[src/rtl/spi_input_conditioner.sv]
// Front end of the SPI slave: synchronises the raw sclk/cs/mosi pins, debounces each
// channel over WAIT_TIME+1 stable cycles and emits one-cycle edge pulses.
module spi_input_conditioner #(
  parameter int WAIT_TIME     = 3,
  parameter int COUNTER_WIDTH = 3
) (
  input  logic clk,
  input  logic reset_n,
  input  logic sclk_pin,
  input  logic cs_pin,
  input  logic mosi_pin,
  output logic sclk_pos_edge,
  output logic sclk_neg_edge,
  output logic cs_cond,
  output logic cs_fall,
  output logic cs_rise,
  output logic mosi_cond
);

  // Channel index 0 = sclk, 1 = cs, 2 = mosi; reset levels equal the idle bus state.
  localparam logic [2:0]               IDLE_LEVEL = 3'b010;
  localparam logic [COUNTER_WIDTH-1:0] WAIT_COUNT = COUNTER_WIDTH'(WAIT_TIME);
  localparam logic [COUNTER_WIDTH-1:0] COUNT_ZERO = {COUNTER_WIDTH{1'b0}};
  localparam logic [COUNTER_WIDTH-1:0] COUNT_ONE  = COUNTER_WIDTH'(1);

  logic [2:0]                    pin_s;
  logic [2:0]                    sync0_r;
  logic [2:0]                    sync1_r;
  logic [2:0]                    cond_r;
  logic [2:0]                    cond_nxt_s;
  logic [2:0][COUNTER_WIDTH-1:0] count_r;
  logic [2:0][COUNTER_WIDTH-1:0] count_nxt_s;
  logic [1:0]                    rise_nxt_s;
  logic [1:0]                    fall_nxt_s;
  logic [1:0]                    rise_r;
  logic [1:0]                    fall_r;

  assign pin_s = {mosi_pin, cs_pin, sclk_pin};

  // Debounce decision: a level is accepted only after the counter has seen WAIT_TIME disagreeing cycles
  always_comb begin
    cond_nxt_s  = cond_r;
    count_nxt_s = count_r;
    for (int i = 0; i < 3; i++) begin
      if (sync1_r[i] == cond_r[i]) begin
        count_nxt_s[i] = COUNT_ZERO;
      end else if (count_r[i] != WAIT_COUNT) begin
        count_nxt_s[i] = count_r[i] + COUNT_ONE;
      end else begin
        cond_nxt_s[i]  = sync1_r[i];
        count_nxt_s[i] = COUNT_ZERO;
      end
    end
    rise_nxt_s = cond_nxt_s[1:0] & ~cond_r[1:0];
    fall_nxt_s = ~cond_nxt_s[1:0] & cond_r[1:0];
  end

  // Synchroniser, conditioned level, counters and registered edge pulses
  always_ff @(posedge clk or negedge reset_n) begin
    if (!reset_n) begin
      sync0_r <= IDLE_LEVEL;
      sync1_r <= IDLE_LEVEL;
      cond_r  <= IDLE_LEVEL;
      count_r <= {3{COUNT_ZERO}};
      rise_r  <= 2'b00;
      fall_r  <= 2'b00;
    end else begin
      sync0_r <= pin_s;
      sync1_r <= sync0_r;
      cond_r  <= cond_nxt_s;
      count_r <= count_nxt_s;
      rise_r  <= rise_nxt_s;
      fall_r  <= fall_nxt_s;
    end
  end

  assign sclk_pos_edge = rise_r[0];
  assign sclk_neg_edge = fall_r[0];
  assign cs_cond       = cond_r[1];
  assign cs_rise       = rise_r[1];
  assign cs_fall       = fall_r[1];
  assign mosi_cond     = cond_r[2];

endmodule

[config.mk]
export PLATFORM = ihp-sg13g2
export DESIGN_NAME = spi_input_conditioner
export DESIGN_NICKNAME = d
export VERILOG_FILES = /design/src/rtl/spi_input_conditioner.sv
export SDC_FILE = /design/constraint.sdc
export NUM_CORES = 1
export LEC_CHECK = 0
export BUFFER_PORTS_ARGS = -buffer_cell sg13g2_buf_2
export CAP_MARGIN = 0
export CORE_AREA = 18 18 81 84
export CTS_BUF_LIST = sg13g2_buf_4 sg13g2_buf_8 sg13g2_buf_16
export CTS_CLUSTER_SIZE = 7
export DETAILED_ROUTE_END_ITERATION = 10
export DIE_AREA = 0 0 99 102
export HOLD_SLACK_MARGIN = 0.02
export RECOVER_POWER = 50
export SLEW_MARGIN = 40
export SYNTH_ARGS = -nofsm -noshare
export SYNTH_HDL_FRONTEND = slang
export SYNTH_SLANG_ARGS = --single-unit
[constraint.sdc]
create_clock -name clk -period 1.4 [get_ports clk]
set_clock_uncertainty 0.1 [all_clocks]
set_input_delay 0.21 -clock clk [delete_from_list [all_inputs] [get_ports clk]]
set_output_delay 0.21 -clock clk [all_outputs]
set_load 0.01 [all_outputs]
-- Yosys cells after proc, flatten, opt, wreduce, memory -nomap -nowiden
Index checks and enable logic that the tools add are counted.
- output and inout port bits: 6
- flip-flop bits (word level): 22
- reduce and logical (&&, ||, !) cells: 1
- mux-type cells: 10
- bitwise operators: 6
- eq/ne operators: 6
- $add $sub $neg: 3
- operator list (kind ; number):
    3-bit two-way mux ; 6
    3-bit by 1-bit adder with 3-bit output, second input constant ; 3
    3-bit by 2-bit != test with 1-bit output, second input constant ; 3
    2-bit bitwise AND ; 2
    1-bit two-way mux ; 4
    2-bit NOT ; 2
    1-bit equality test ; 3
    1-bit NOT ; 2
    2-bit AND reduction ; 1

-- Longest topological paths before layout
Gate-level depths: netlist of run 1.
- depth after elaboration: 5
- depth in mapped cells: 2

-- Least setup slack after synthesis of run 1
No wires, ideal clock.
- kind: register to register
- from: register count_r[0] (netlist name)
- to: register cond_r[0]
- library setup time: 0.118 ns
- arrival time: 0.478 ns
- buffers on the path: 0
- data required time: 1.182 ns
- stages on the path, launching flop included: 3
- clock period less this slack: 0.696 ns
- setup slack: 0.704 ns
- cells stage by stage: dfrbpq_1 nand3b_1 mux2_1
- cells in the longest elaborated chain, start to end: 3
- ends and longest elaborated chain (what ; line ; RTL):
    start: declaration ; 31 ; logic [2:0][COUNTER_WIDTH-1:0] count_r;
    start signal: assignment ; 64 ; count_r <= {3{COUNT_ZERO}};
    start signal: assignment ; 71 ; count_r <= count_nxt_s;
    3-bit by 2-bit != test with 1-bit output ; 47 ; end else if (count_r[i] != WAIT_COUNT) begin
    1-bit two-way mux ; 47 ;
    1-bit two-way mux ; 45 ; if (sync1_r[i] == cond_r[i]) begin
    end signal: assignment ; 70 ; cond_r <= cond_nxt_s;
    end: declaration ; 29 ; logic [2:0] cond_r;
No other way between the ends.
A chain may end at the register's enable or synchronous reset.

-- Final worst setup path of run 1
- from: register cond_r[1]
- to: output cs_cond
- RTL lines (what ; line ; RTL):
    end: declaration ; 14 ; output logic cs_cond,
No word-level cell between the ends.

==> reports/qor.txt, run 1 <==
================================================================================
Result of the run                                                      completed
Area added between synthesis and finish                                   15.80%
Start of the worst register-to-register path                        count_r[0]$_DFF_PN0_
Summed negative setup slack over all endpoints                              0 ps
Synth area leader                                                   sg13g2_dfrbpq_1
DIE AREA                                                               10100 um2
Clock insertion delay at the later pin of the skew report                 190 ps
Total of endpoints with negative setup slack in the final report               0
Maximum number of pins on one net before global-route repair                   9
All-layer global routing usage                                           0.02660
Core Region                                                             4010 um2
Number of cells on the worst reg-to-reg path                                   2
Final WS setup                                                          525.4 ps
Most instantiated flip-flop cell in the synthesis netlist           sg13g2_dfrbpq_1
Minimum setup slack after placement                                     585.6 ps
# Max-Cap Violations                                                           0
Worst slew margin relative to its limit                                   0.9187
H-tree level count                                                             2
Final critical-path share of the clock period                             0.6247
Post-CTS setup buffers                                                         0
Syn nets                                                                      63
Clock transition at the registers of the reported paths                    40 ps
Fraction of layout instances using a drive strength above 1               0.1750
DR WL Metal3                                                              672 um
Number of antenna violations at the first check in global routing              0
Critical path arrival                                                     560 ps
Final net count                                                               85
Detailed-route DRC error count                                                 0
Metal4 WL post-DR                                                          34 um
Sequential fraction of the synthesis area                                 0.7509
Lkg Pwr                                                                0.1545 uW
Effective utilization at floorplan                                        0.3579
Most common cell in the synthesized netlist                         sg13g2_dfrbpq_1
DRT Wirelength                                                           1688 um
Reg-to-reg critical path endpoint                                   cond_r[0]$_DFF_PN0_
Max-fanout violation count                                                     0
Clock net sink count                                                          22
Min-delay src                                                             cs_pin
Area of the mapped netlist                                              1435 um2
Vias per cell                                                              5.463
Worst hold path class                                                     in2reg
Final Max Tran Viols                                                           0
Std-Cell Rows                                                                 17
First DRT Iteration DRCs                                                      12
Highest Clock Rate                                                     1.143 GHz
Total CTS buffers                                                              5
Io pins                                                                       11
Synth warnings                                                                 1
Number of flip-flops and latches in the synthesized netlist                   22
Initial DRT Pass Iterations                                                    5
HPWL Detailed                                                            1221 um
Number of failing hold endpoints at the final stage                            0
Quantity of I/O buffers inserted on ports                                     10
Worst setup EP type                                                  output port
Max rail drop VDD                                                        5838 uV
Critical path's top delay family                                      flip-flops
Critical Path Slowest Stage Cell                                    sg13g2_dfrbpq_1
Endpoint required time on the critical path                              1090 ps
Wire length the detailed router placed on Metal2                          981 um
Pin slew with the least headroom to its limit                           203.8 ps
Final core occ                                                            0.4145
Root buffer selected by CTS                                         sg13g2_buf_4
Die height                                                                102 um
Share of Yosys cell area claimed by the top area cell type                0.7509
Worst path buffer plus inverter count                                          2
Antenna viol nets, final                                                       0
Final estimated routing congestion in global placement                    0.4515
RSZ-0062 raised after global routing                                       false
Unique cell type count in the Yosys netlist                                    8
Setup Crit Path Kind                                                     reg2out
Cell-by-cell listing of the critical path                           inv_1 > buf_2
Areal power density over the cells                                  932.9 nW/um2
Num tapcells                                                                   0
CP peak stage delay                                                       230 ps
Die W                                                                      99 um
Remaining global-route overflow                                                0
Crit-path max FO                                                               4
Setup slack of the worst register-to-register path                        640 ps
Vias                                                                         437
Wire length of the first global-routing pass                             2743 um
Clock tree from TritonCTS                                                   done
Largest cells by area after synthesis                               sg13g2_dfrbpq_1 (75%), sg13g2_xnor2_1 (6.1%), sg13g2_nor3_1 (4.4%), sg13g2_mux2_1 (3.8%), sg13g2_inv_1 (3.0%)
Antenna diode instance count                                                   0
Average wire per standard cell                                          21.10 um
Hold path cells                                                                2
List of most frequent post-synthesis cells                          sg13g2_dfrbpq_1 (22), sg13g2_inv_1 (8), sg13g2_nor3_1 (7)
Tmin final                                                              874.6 ps
Overall Power                                                            1551 uW
Avg Synthesized Cell Area                                              24.74 um2
Number of cells produced by synthesis                                         58
Endpoint of the worst hold path                                     sync0_r[1]$_DFF_PN1_
Vias in the first global route                                               460
Kind of start point of the critical path                                    flop
Number of filler instances in the final layout                               245
Max Buffers Root-to-Sink                                                       2
================================================================================
kinds of logic (layout without fill, tap and decap cells):
group                  count (synthesis)  after routing  share of synthesized area
AND/OR/NAND/NOR                       19             19                     0.1201
buffers and inverters                  8             30                    0.03034
flip-flops                            22             22                     0.7509
multiplexers                           3              3                    0.03793
XOR/XNOR                               6              6                    0.06068
cells in the final DEF (no fill, tap or decap), drive strengths merged:
cell type,netlist,final
dfrbpq,22,22
inv,8,10
and2,3,3
xnor2,6,6
nand3b,3,3
buf,0,18
mux2,3,3
nor3,7,7
dlygate4sd3,0,2
nor2,6,6
area by class of cell:
cell class                 count  area, um2  area share
multi-input combinational     28      313.9      0.1889
clock buffer                   5      72.58     0.04367
timing repair buffer          15      143.3     0.08624
clock inverter                 2      10.89    0.006550
sequential                    22       1078      0.6485
inverter                       8      43.55     0.02620
through the flow:
| stage | area [um2] | hold slack, ps | instances |
|---|---|---|---|
| final | 1662 | 28.50 | 80 |
| after global routing | 1662 | 22.18 | 80 |
| after CTS | 1664 | 23.53 | 80 |
| after detailed placement | 1548 | 84.22 | 71 |
| after floorplan | 1435 | 83.58 | 58 |
| after global placement | 1548 | 84.83 | 71 |
per-layer routing:
layer | up-vias | share of wire | GRT usage
Metal5 | - | 0 | 0
Metal4 | 0 | 0.020 | 0
Metal2 | 185 | 0.58 | 0.07334
Metal3 | 4 | 0.40 | 0.03679
Metal1 | 248 | - | -
registers in the layout (all words and copies together) (netlist names):
register  count
fall_r        2
sync1_r       3
rise_r        2
cond_r        3
count_r       9
sync0_r       3
power by group:
part / total (uW) / internal, uW / switching [uW]
clock: 263 / 136 / 128
combinational: 196 / 109 / 86.3
sequential: 1090 / 1020 / 72.2
worst max-delay path by stage:
stage	cells after the start	to	from
CTS	2	cs_cond	cond_r[1]$_DFF_PN1_
floorplan	2	cond_r[0]$_DFF_PN0_	count_r[0]$_DFF_PN0_
detailed placement	2	count_r[0]$_DFF_PN0_	reset_n
global placement	2	count_r[0]$_DFF_PN0_	reset_n
global route	2	cs_cond	cond_r[1]$_DFF_PN1_
finish	2	cs_cond	cond_r[1]$_DFF_PN1_
what timing repair did:
action                                 CTS  global route
endpoints found under the hold margin    2             0
gates resized for setup                  0             0
hold buffers                             2             0
Power figures use the tool's default switching activity.
==> run 2, diff against run 1 <==
ABC_AREA = 1   (was default)
clock period = 0.9 ns   (was 1.4 ns; I/O delays follow)
==> run 2 against run 1 <==
  * First-iteration DRC count rose by 8.3%
  * Area after synthesis up 1.0%
  * Sequential share of layout area shrank 1.2 points
  * Total power is 53% higher
  * Clock-buffer cell count is the same
  * Largest power group unchanged
  * Clock power is 56% higher
  * Combinational power grew 47%
==> reports/qor.txt, run 2 <==
================================================================================
Result of the run                                                      completed
Sw power                                                                448.5 uW   +57%
Avg Synthesized Cell Area                                              21.32 um2   -14%
Crit-path max FO                                                               4   unchanged
H-tree level count                                                             2   unchanged
HPWL Detailed                                                            1281 um   +4.9%
Antenna viol nets, final                                                       0   unchanged
Max Buffers Root-to-Sink                                                       2   unchanged
Area of the mapped netlist                                              1450 um2   +1.0%
Endpoint required time on the critical path                               660 ps   -430 ps
DIE AREA                                                               10100 um2   unchanged
Die W                                                                      99 um   unchanged
Most used routing layer                                                   Metal2
Max FFs per register                                                           9   unchanged
Io pins                                                                       11   unchanged
# resized after CTS                                                            0   unchanged
Max-fanout violation count                                                     0   unchanged
Metal4 usage in global routing                                                 0   unchanged
Vias in the first global route                                               536   +17%
Total CTS buffers                                                              5   unchanged
Placed Cells                                                                  81   +14%
RSZ-0062 raised after global routing                                       false
# Max-Cap Violations                                                           0   unchanged
Remaining global-route overflow                                                0   unchanged
Final net count                                                               96   +13%
Combinational family with the most area after synthesis             simple AND/OR/NAND/NOR gates
Grt Metal2 use                                                           0.07663   +0.003291
Max rail drop VDD                                                        8395 uV   +44%
Largest cells by area after synthesis                               sg13g2_dfrbpq_1 (74%), sg13g2_nor3_1 (6.3%), sg13g2_nor2_1 (4.5%), sg13g2_inv_1 (3.8%), sg13g2_nand2_1 (3.5%)
Number of antenna violations at the first check in global routing              0   unchanged
Worst Hold Slack                                                        72.74 ps   +44.24 ps
Effective utilization at floorplan                                        0.3615   +0.003620
Switching share of power                                                  0.1888   +0.004251
Final critical-path share of the clock period                             0.8675
First DRT Iteration DRCs                                                      13   +1
Worst slew margin relative to its limit                                   0.9212   +0.002474
Sequential fraction of the synthesis area                                 0.7434   -0.007519
Critical path arrival                                                     550 ps   about the same
Most common cell in the synthesized netlist                         sg13g2_dfrbpq_1
Std-Cell Rows                                                                 17   unchanged
Most common library cell in the layout ignoring fill and taps       sg13g2_dfrbpq_1
Multiplexer fraction of the synthesized cell area                              0   -0.03793
Detailed-route DRC error count                                                 0   unchanged
Highest Clock Rate                                                     1.281 GHz
Maximum number of pins on one net before global-route repair                   8   -1
Lkg Pwr                                                                0.1520 uW   -1.7%
Commonest cells after routing, fill and taps aside                  sg13g2_dfrbpq_1 (22), sg13g2_inv_1 (12), sg13g2_nor3_1 (10)
Unique cell type count in the Yosys netlist                                   10   +2
Initial DRT Pass Iterations                                                    4   -1
Clock share of power                                                       0.172   +0.002
Pin slew with the least headroom to its limit                           197.6 ps   -6.203 ps
Share of Yosys cell area claimed by the top area cell type                0.7434   -0.007519
DRT Wirelength                                                           1702 um   +0.83%
List of most frequent post-synthesis cells                          sg13g2_dfrbpq_1 (22), sg13g2_inv_1 (10), sg13g2_nor3_1 (10)
Synth area leader                                                   sg13g2_dfrbpq_1
Core Region                                                             4010 um2   unchanged
Most instantiated flip-flop cell in the synthesis netlist           sg13g2_dfrbpq_1
Total of endpoints with negative setup slack in the final report               0   unchanged
Final instance count without filler cells                                     91   +14%
Worst setup EP type                                                  output port
Flop pwr share                                                             0.706   +0.002
Die height                                                                102 um   unchanged
Cell Int Power                                                           1927 uW   +52%
Post-CTS Hold Buffers                                                          3   +1
Final estimated routing congestion in global placement                    0.4724   +4.6%
Fraction of the mapped netlist area in simple logic gates                 0.1815   +0.06138
Combinational power share                                                  0.122   -0.004
Vias per cell                                                              5.330   -2.4%
Area added between synthesis and finish                                   16.77%
Number of cells produced by synthesis                                         68   +17%
Kind of start point of the critical path                                    flop
Areal power density over the cells                                   1403 nW/um2   +50%
Wire length of the first global-routing pass                             3096 um   +13%
Global routing Metal3 resource utilization                               0.04757   +0.01078
Num tapcells                                                                   0   unchanged
Largest Register                                                         count_r
All-layer global routing usage                                           0.03035   +0.003755
Clock transition at the registers of the reported paths                    40 ps   about the same
Antenna diode instance count                                                   0   unchanged
Final core occ                                                            0.4222   +0.007692
Average wire per standard cell                                          18.70 um   -11%
Tmin final                                                              780.8 ps
Root buffer selected by CTS                                         sg13g2_buf_4
Xor-xnor portion of the synthesized cell area                            0.03004   -0.03065
Final Max Tran Viols                                                           0   unchanged
Fraction of the mapped netlist area in compound gates                          0   unchanged
Number of flip-flops and latches in the synthesized netlist                   22   unchanged
Synth warnings                                                                 1   unchanged
Clock net sink count                                                          22   unchanged
Fraction of layout instances using a drive strength above 1               0.1758   +0.0008242
Number of failing hold endpoints at the final stage                            0   unchanged
Summed negative setup slack over all endpoints                              0 ps   unchanged
Syn nets                                                                      73   +16%
Post-CTS setup buffers                                                         0   unchanged
Clock tree from TritonCTS                                                   done
Quantity of I/O buffers inserted on ports                                     10   unchanged
Vias                                                                         485   +11%
Worst hold path class                                                   in2async
Clock insertion delay at the later pin of the skew report                 190 ps   about the same
Setup Crit Path Kind                                                     reg2out
================================================================================
run 2: changes by cell type after synthesis, sizes merged, moves of 3 or more:
cell    previous run  this run
nand3b             3         0
nor3               7        10
mux2               3         0
nand3              0         3
nor2               6         9
and2               3         0
nand2              0         8
inv                8        11
xnor2              6         3
run 2: final timing paths:
path | cells after the start | from | endpoint | slack, ps
setup / recovery | 2 | cond_r[1]$_DFF_PN1_ | cs_cond | 120
min in group clk | 0 | sync0_r[1]$_DFF_PN1_ | sync1_r[1]$_DFF_PN1_ | 90
max in group asynchronous | 2 | reset_n | sync1_r[0]$_DFF_PN0_ | 360
setup reg to reg | 2 | count_r[0]$_DFF_PN0_ | rise_r[0]$_DFF_PN0_ | 200
hold reg to reg | 0 | sync0_r[1]$_DFF_PN1_ | sync1_r[1]$_DFF_PN1_ | 90
hold / removal | 1 | reset_n | count_r[6]$_DFF_PN0_ | 70
run 2: area by class of cell:
class | instances | area (um2)
fill | 249 | 2317
multi-input combinational | 35 | 306.6
sequential | 22 | 1078
timing repair buffer | 16 | 159.7
clock inverter | 2 | 10.89
clock buffer | 5 | 72.58
inverter | 11 | 65.32
run 2: worst max-delay path, stage by stage (launching register included):
cell	delay, ps
sg13g2_dfrbpq_1	220
sg13g2_inv_1	60
sg13g2_buf_2	80
run 2: routing by layer:
metal | part of all wire | vias up | routed length (um)
Metal1 | - | 275 | -
Metal2 | 0.53 | 208 | 905
Metal3 | 0.45 | 2 | 768
Metal4 | 0.016 | 0 | 28
Metal5 | 0 | - | 0
run 2: power by group through the flow:
stage | sequential, uW | combinational [uW] | clock (uW)
after floorplan | 1680 | 181 | 0
after global placement | 1690 | 273 | 0
after detailed placement | 1690 | 286 | 0
after CTS | 1680 | 296 | 431
after global routing | 1700 | 341 | 473
final | 1680 | 289 | 410
run 2: cells by family after synthesis:
group	count (synthesis)
XOR/XNOR	3
flip-flops	22
buffers and inverters	11
AND/OR/NAND/NOR	32
run 2: per-stage QoR:
step / instance area [um2] / power (uW) / setup WS (ps)
global placement: 1566 / 1963 / 218.3
floorplan: 1450 / 1860 / 271.3
finish: 1693 / 2376 / 119.2
detailed placement: 1566 / 1980 / 209.0
global route: 1693 / 2511 / 50.32
CTS: 1698 / 2405 / 98.68
==> run 3, diff against run 2 <==
CTS_BUF_LIST = default   (was sg13g2_buf_4 sg13g2_buf_8 sg13g2_buf_16)
GPL_ROUTABILITY_DRIVEN = 0   (was default)
RECOVER_POWER = default   (was 50)
==> run 3 against run 2 <==
  * First-iteration DRC count up 23%
  * Wire length grew 1.6%
  * Global-route usage about the same
  * Highest routed layer is now Metal3
  * Core utilization shrank 0.14 points
  * Flip-flop and latch count stayed put
  * Sequential share of layout area rose by 0.21 points
  * Critical endpoint is now count_r[4]$_DFF_PN0_
  * Register-to-register slack hardly changed
  * Clock power shrank 24%
  * Sequential power about the same
  * Maximum frequency is 7.2% lower
==> reports/qor.txt, run 3 (synthesis results as in run 2) <==
================================================================================
Non-Filler Cell Area, Final                                             1687 um2   -0.32%
Quantity of I/O buffers inserted on ports                                     10   unchanged
Worst setup EP type                                                    async pin
Final core occ                                                            0.4208   -0.001358
Total of endpoints with negative setup slack in the final report               0   unchanged
Crit-path max FO                                                               7   +3
Result of the run                                                      completed
First DRT Iteration DRCs                                                      16   +3
Antenna viol nets, final                                                       0   unchanged
Worst path buffer plus inverter count                                          3   +1
Pin slew with the least headroom to its limit                           185.5 ps   -12.19 ps
DRT Wirelength                                                           1730 um   +1.6%
Min-delay src                                                       sync0_r[1]$_DFF_PN1_
Area after DPL                                                          1566 um2   unchanged
Area added between synthesis and finish                                   16.40%
Highest Clock Rate                                                     1.189 GHz   -7.2%
RSZ-0062 raised after global routing                                       false
Clock transition at the registers of the reported paths                    60 ps   +20 ps
Max-fanout violation count                                                     0   unchanged
DIE AREA                                                               10100 um2   unchanged
Reg-to-reg critical path endpoint                                   rise_r[0]$_DFF_PN0_
Kind of start point of the critical path                               input pin
CP peak stage delay                                                       340 ps   +120 ps
# Max-Cap Violations                                                           0   unchanged
Vias in the first global route                                               539   +0.56%
Detailed-route DRC error count                                                 0   unchanged
Die W                                                                      99 um   unchanged
Areal power density over the cells                                   1347 nW/um2   -4.0%
Lkg Pwr                                                                0.1526 uW   +0.41%
Tmin final                                                              841.0 ps   +60.28 ps
Core Region                                                             4010 um2   unchanged
Post-CTS setup buffers                                                         0   unchanged
Clock net sink count                                                          22   unchanged
Start of the worst register-to-register path                        count_r[0]$_DFF_PN0_
Remaining global-route overflow                                                0   unchanged
Critical path's top delay family                                    buffers and inverters
Setup slack of the worst register-to-register path                        190 ps   about the same
Setup Crit Path Kind                                                    in2async
Summed negative setup slack over all endpoints                              0 ps   unchanged
Final instance count without filler cells                                     92   +1.1%
Post-CTS Hold Buffers                                                          3   unchanged
Maximum number of pins on one net before global-route repair                   8   unchanged
Worst hold path class                                                    reg2reg
Std-Cell Rows                                                                 17   unchanged
Number of failing hold endpoints at the final stage                            0   unchanged
Most common library cell in the layout ignoring fill and taps       sg13g2_dfrbpq_1
Vias                                                                         485   unchanged
Initial DRT Pass Iterations                                                    3   -1
Critical path arrival                                                     770 ps   +220 ps
H-tree level count                                                             2   unchanged
Critical Path Slowest Stage Cell                                    sg13g2_dlygate4sd3_1
Total CTS buffers                                                              5   unchanged
Cell-by-cell listing of the critical path                           dlygate4sd3_1 > buf_2 > buf_1
Antenna diode instance count                                                   0   unchanged
HPWL Detailed                                                            1281 um   unchanged
Effective utilization at floorplan                                        0.3615   unchanged
Worst slew margin relative to its limit                                   0.9260   +0.004861
Number of cells on the worst reg-to-reg path                                   2   unchanged
Hold path cells                                                                0
Die height                                                                102 um   unchanged
Clock tree from TritonCTS                                                   done
Clock insertion delay at the later pin of the skew report                 190 ps   about the same
Commonest cells after routing, fill and taps aside                  sg13g2_dfrbpq_1 (22), sg13g2_buf_2 (17), sg13g2_inv_1 (12)
Num tapcells                                                                   0   unchanged
Root buffer selected by CTS                                         sg13g2_buf_2
Largest Register                                                         count_r
Wire length of the first global-routing pass                             3067 um   -0.94%
Max FFs per register                                                           9   unchanged
Final critical-path share of the clock period                             0.9345   +0.06698
Endpoint required time on the critical path                               830 ps   +170 ps
Worst Hold Slack                                                        98.76 ps   +26.02 ps
Io pins                                                                       11   unchanged
Max Buffers Root-to-Sink                                                       2   unchanged
Vias per cell                                                              5.272   -1.1%
All-layer global routing usage                                           0.02993   -0.0004172
Final net count                                                               97   +1.0%
# resized after CTS                                                            0   unchanged
Fraction of layout instances using a drive strength above 1               0.2065   +0.03070
Number of antenna violations at the first check in global routing              0   unchanged
Placed Cells                                                                  81   unchanged
Endpoint of the worst hold path                                     sync1_r[1]$_DFF_PN1_
Final Max Tran Viols                                                           0   unchanged
Average wire per standard cell                                          18.80 um   +0.54%
Max rail drop VDD                                                        8092 uV   -3.6%
================================================================================
==> run 3: cell count changes in the layout (fill, tap and decap cells not counted), sizes merged <==
cell,delta
dlygate4sd3,+1
==> run 3: power breakdown <==
group	switching, uW	total, uW	internal [uW]
Sequential	96.3	1670	1570
Clock	193	310	117
Combinational	155	294	139
Total	443	2270	1830
==> run 3: cell type report <==
class	instances	area, um2
Inverter	11	65.32
Multi-Input combinational cell	35	306.6
Clock buffer	5	45.36
Clock inverter	2	10.89
Sequential cell	22	1078
Timing Repair Buffer	17	181.4
Fill cell	246	2322
==> run 3: worst reg2reg max path: stages, from the launching register on <==
cell and delay (ps):
sg13g2_dfrbpq_1 220, sg13g2_nand3_1 140, sg13g2_nor3_1 120
==> run 3: worst max path at each step <==
stage                     depth (start not counted)  slack (ps)                  from              endpoint
after floorplan                                   4         270  count_r[3]$_DFF_PN0_   fall_r[1]$_DFF_PN0_
after global placement                            2         220               reset_n   fall_r[1]$_DFF_PN0_
after detailed placement                          2         210               reset_n   cond_r[1]$_DFF_PN1_
after CTS                                         2          80   cond_r[1]$_DFF_PN1_               cs_cond
after global routing                              2          20   cond_r[1]$_DFF_PN1_               cs_cond
final                                             3          60               reset_n  count_r[4]$_DFF_PN0_
==> run 3: layer usage <==
| layer | vias up | track usage | wire length [um] |
|---|---|---|---|
| Metal4 | 0 | 0 | 0 |
| Metal1 | 275 | - | - |
| Metal2 | 210 | 0.07193 | 936 |
| Metal5 | - | 0 | 0 |
| Metal3 | 0 | 0.04980 | 794 |
==> run 3: metrics by stage <==
step | total power (uW) | setup WS (ps)
global placement | 1963 | 218.3
finish | 2274 | 58.97
CTS | 2293 | 78.94
detailed placement | 1980 | 209.0
global route | 2401 | 17.82
floorplan | 1860 | 271.3
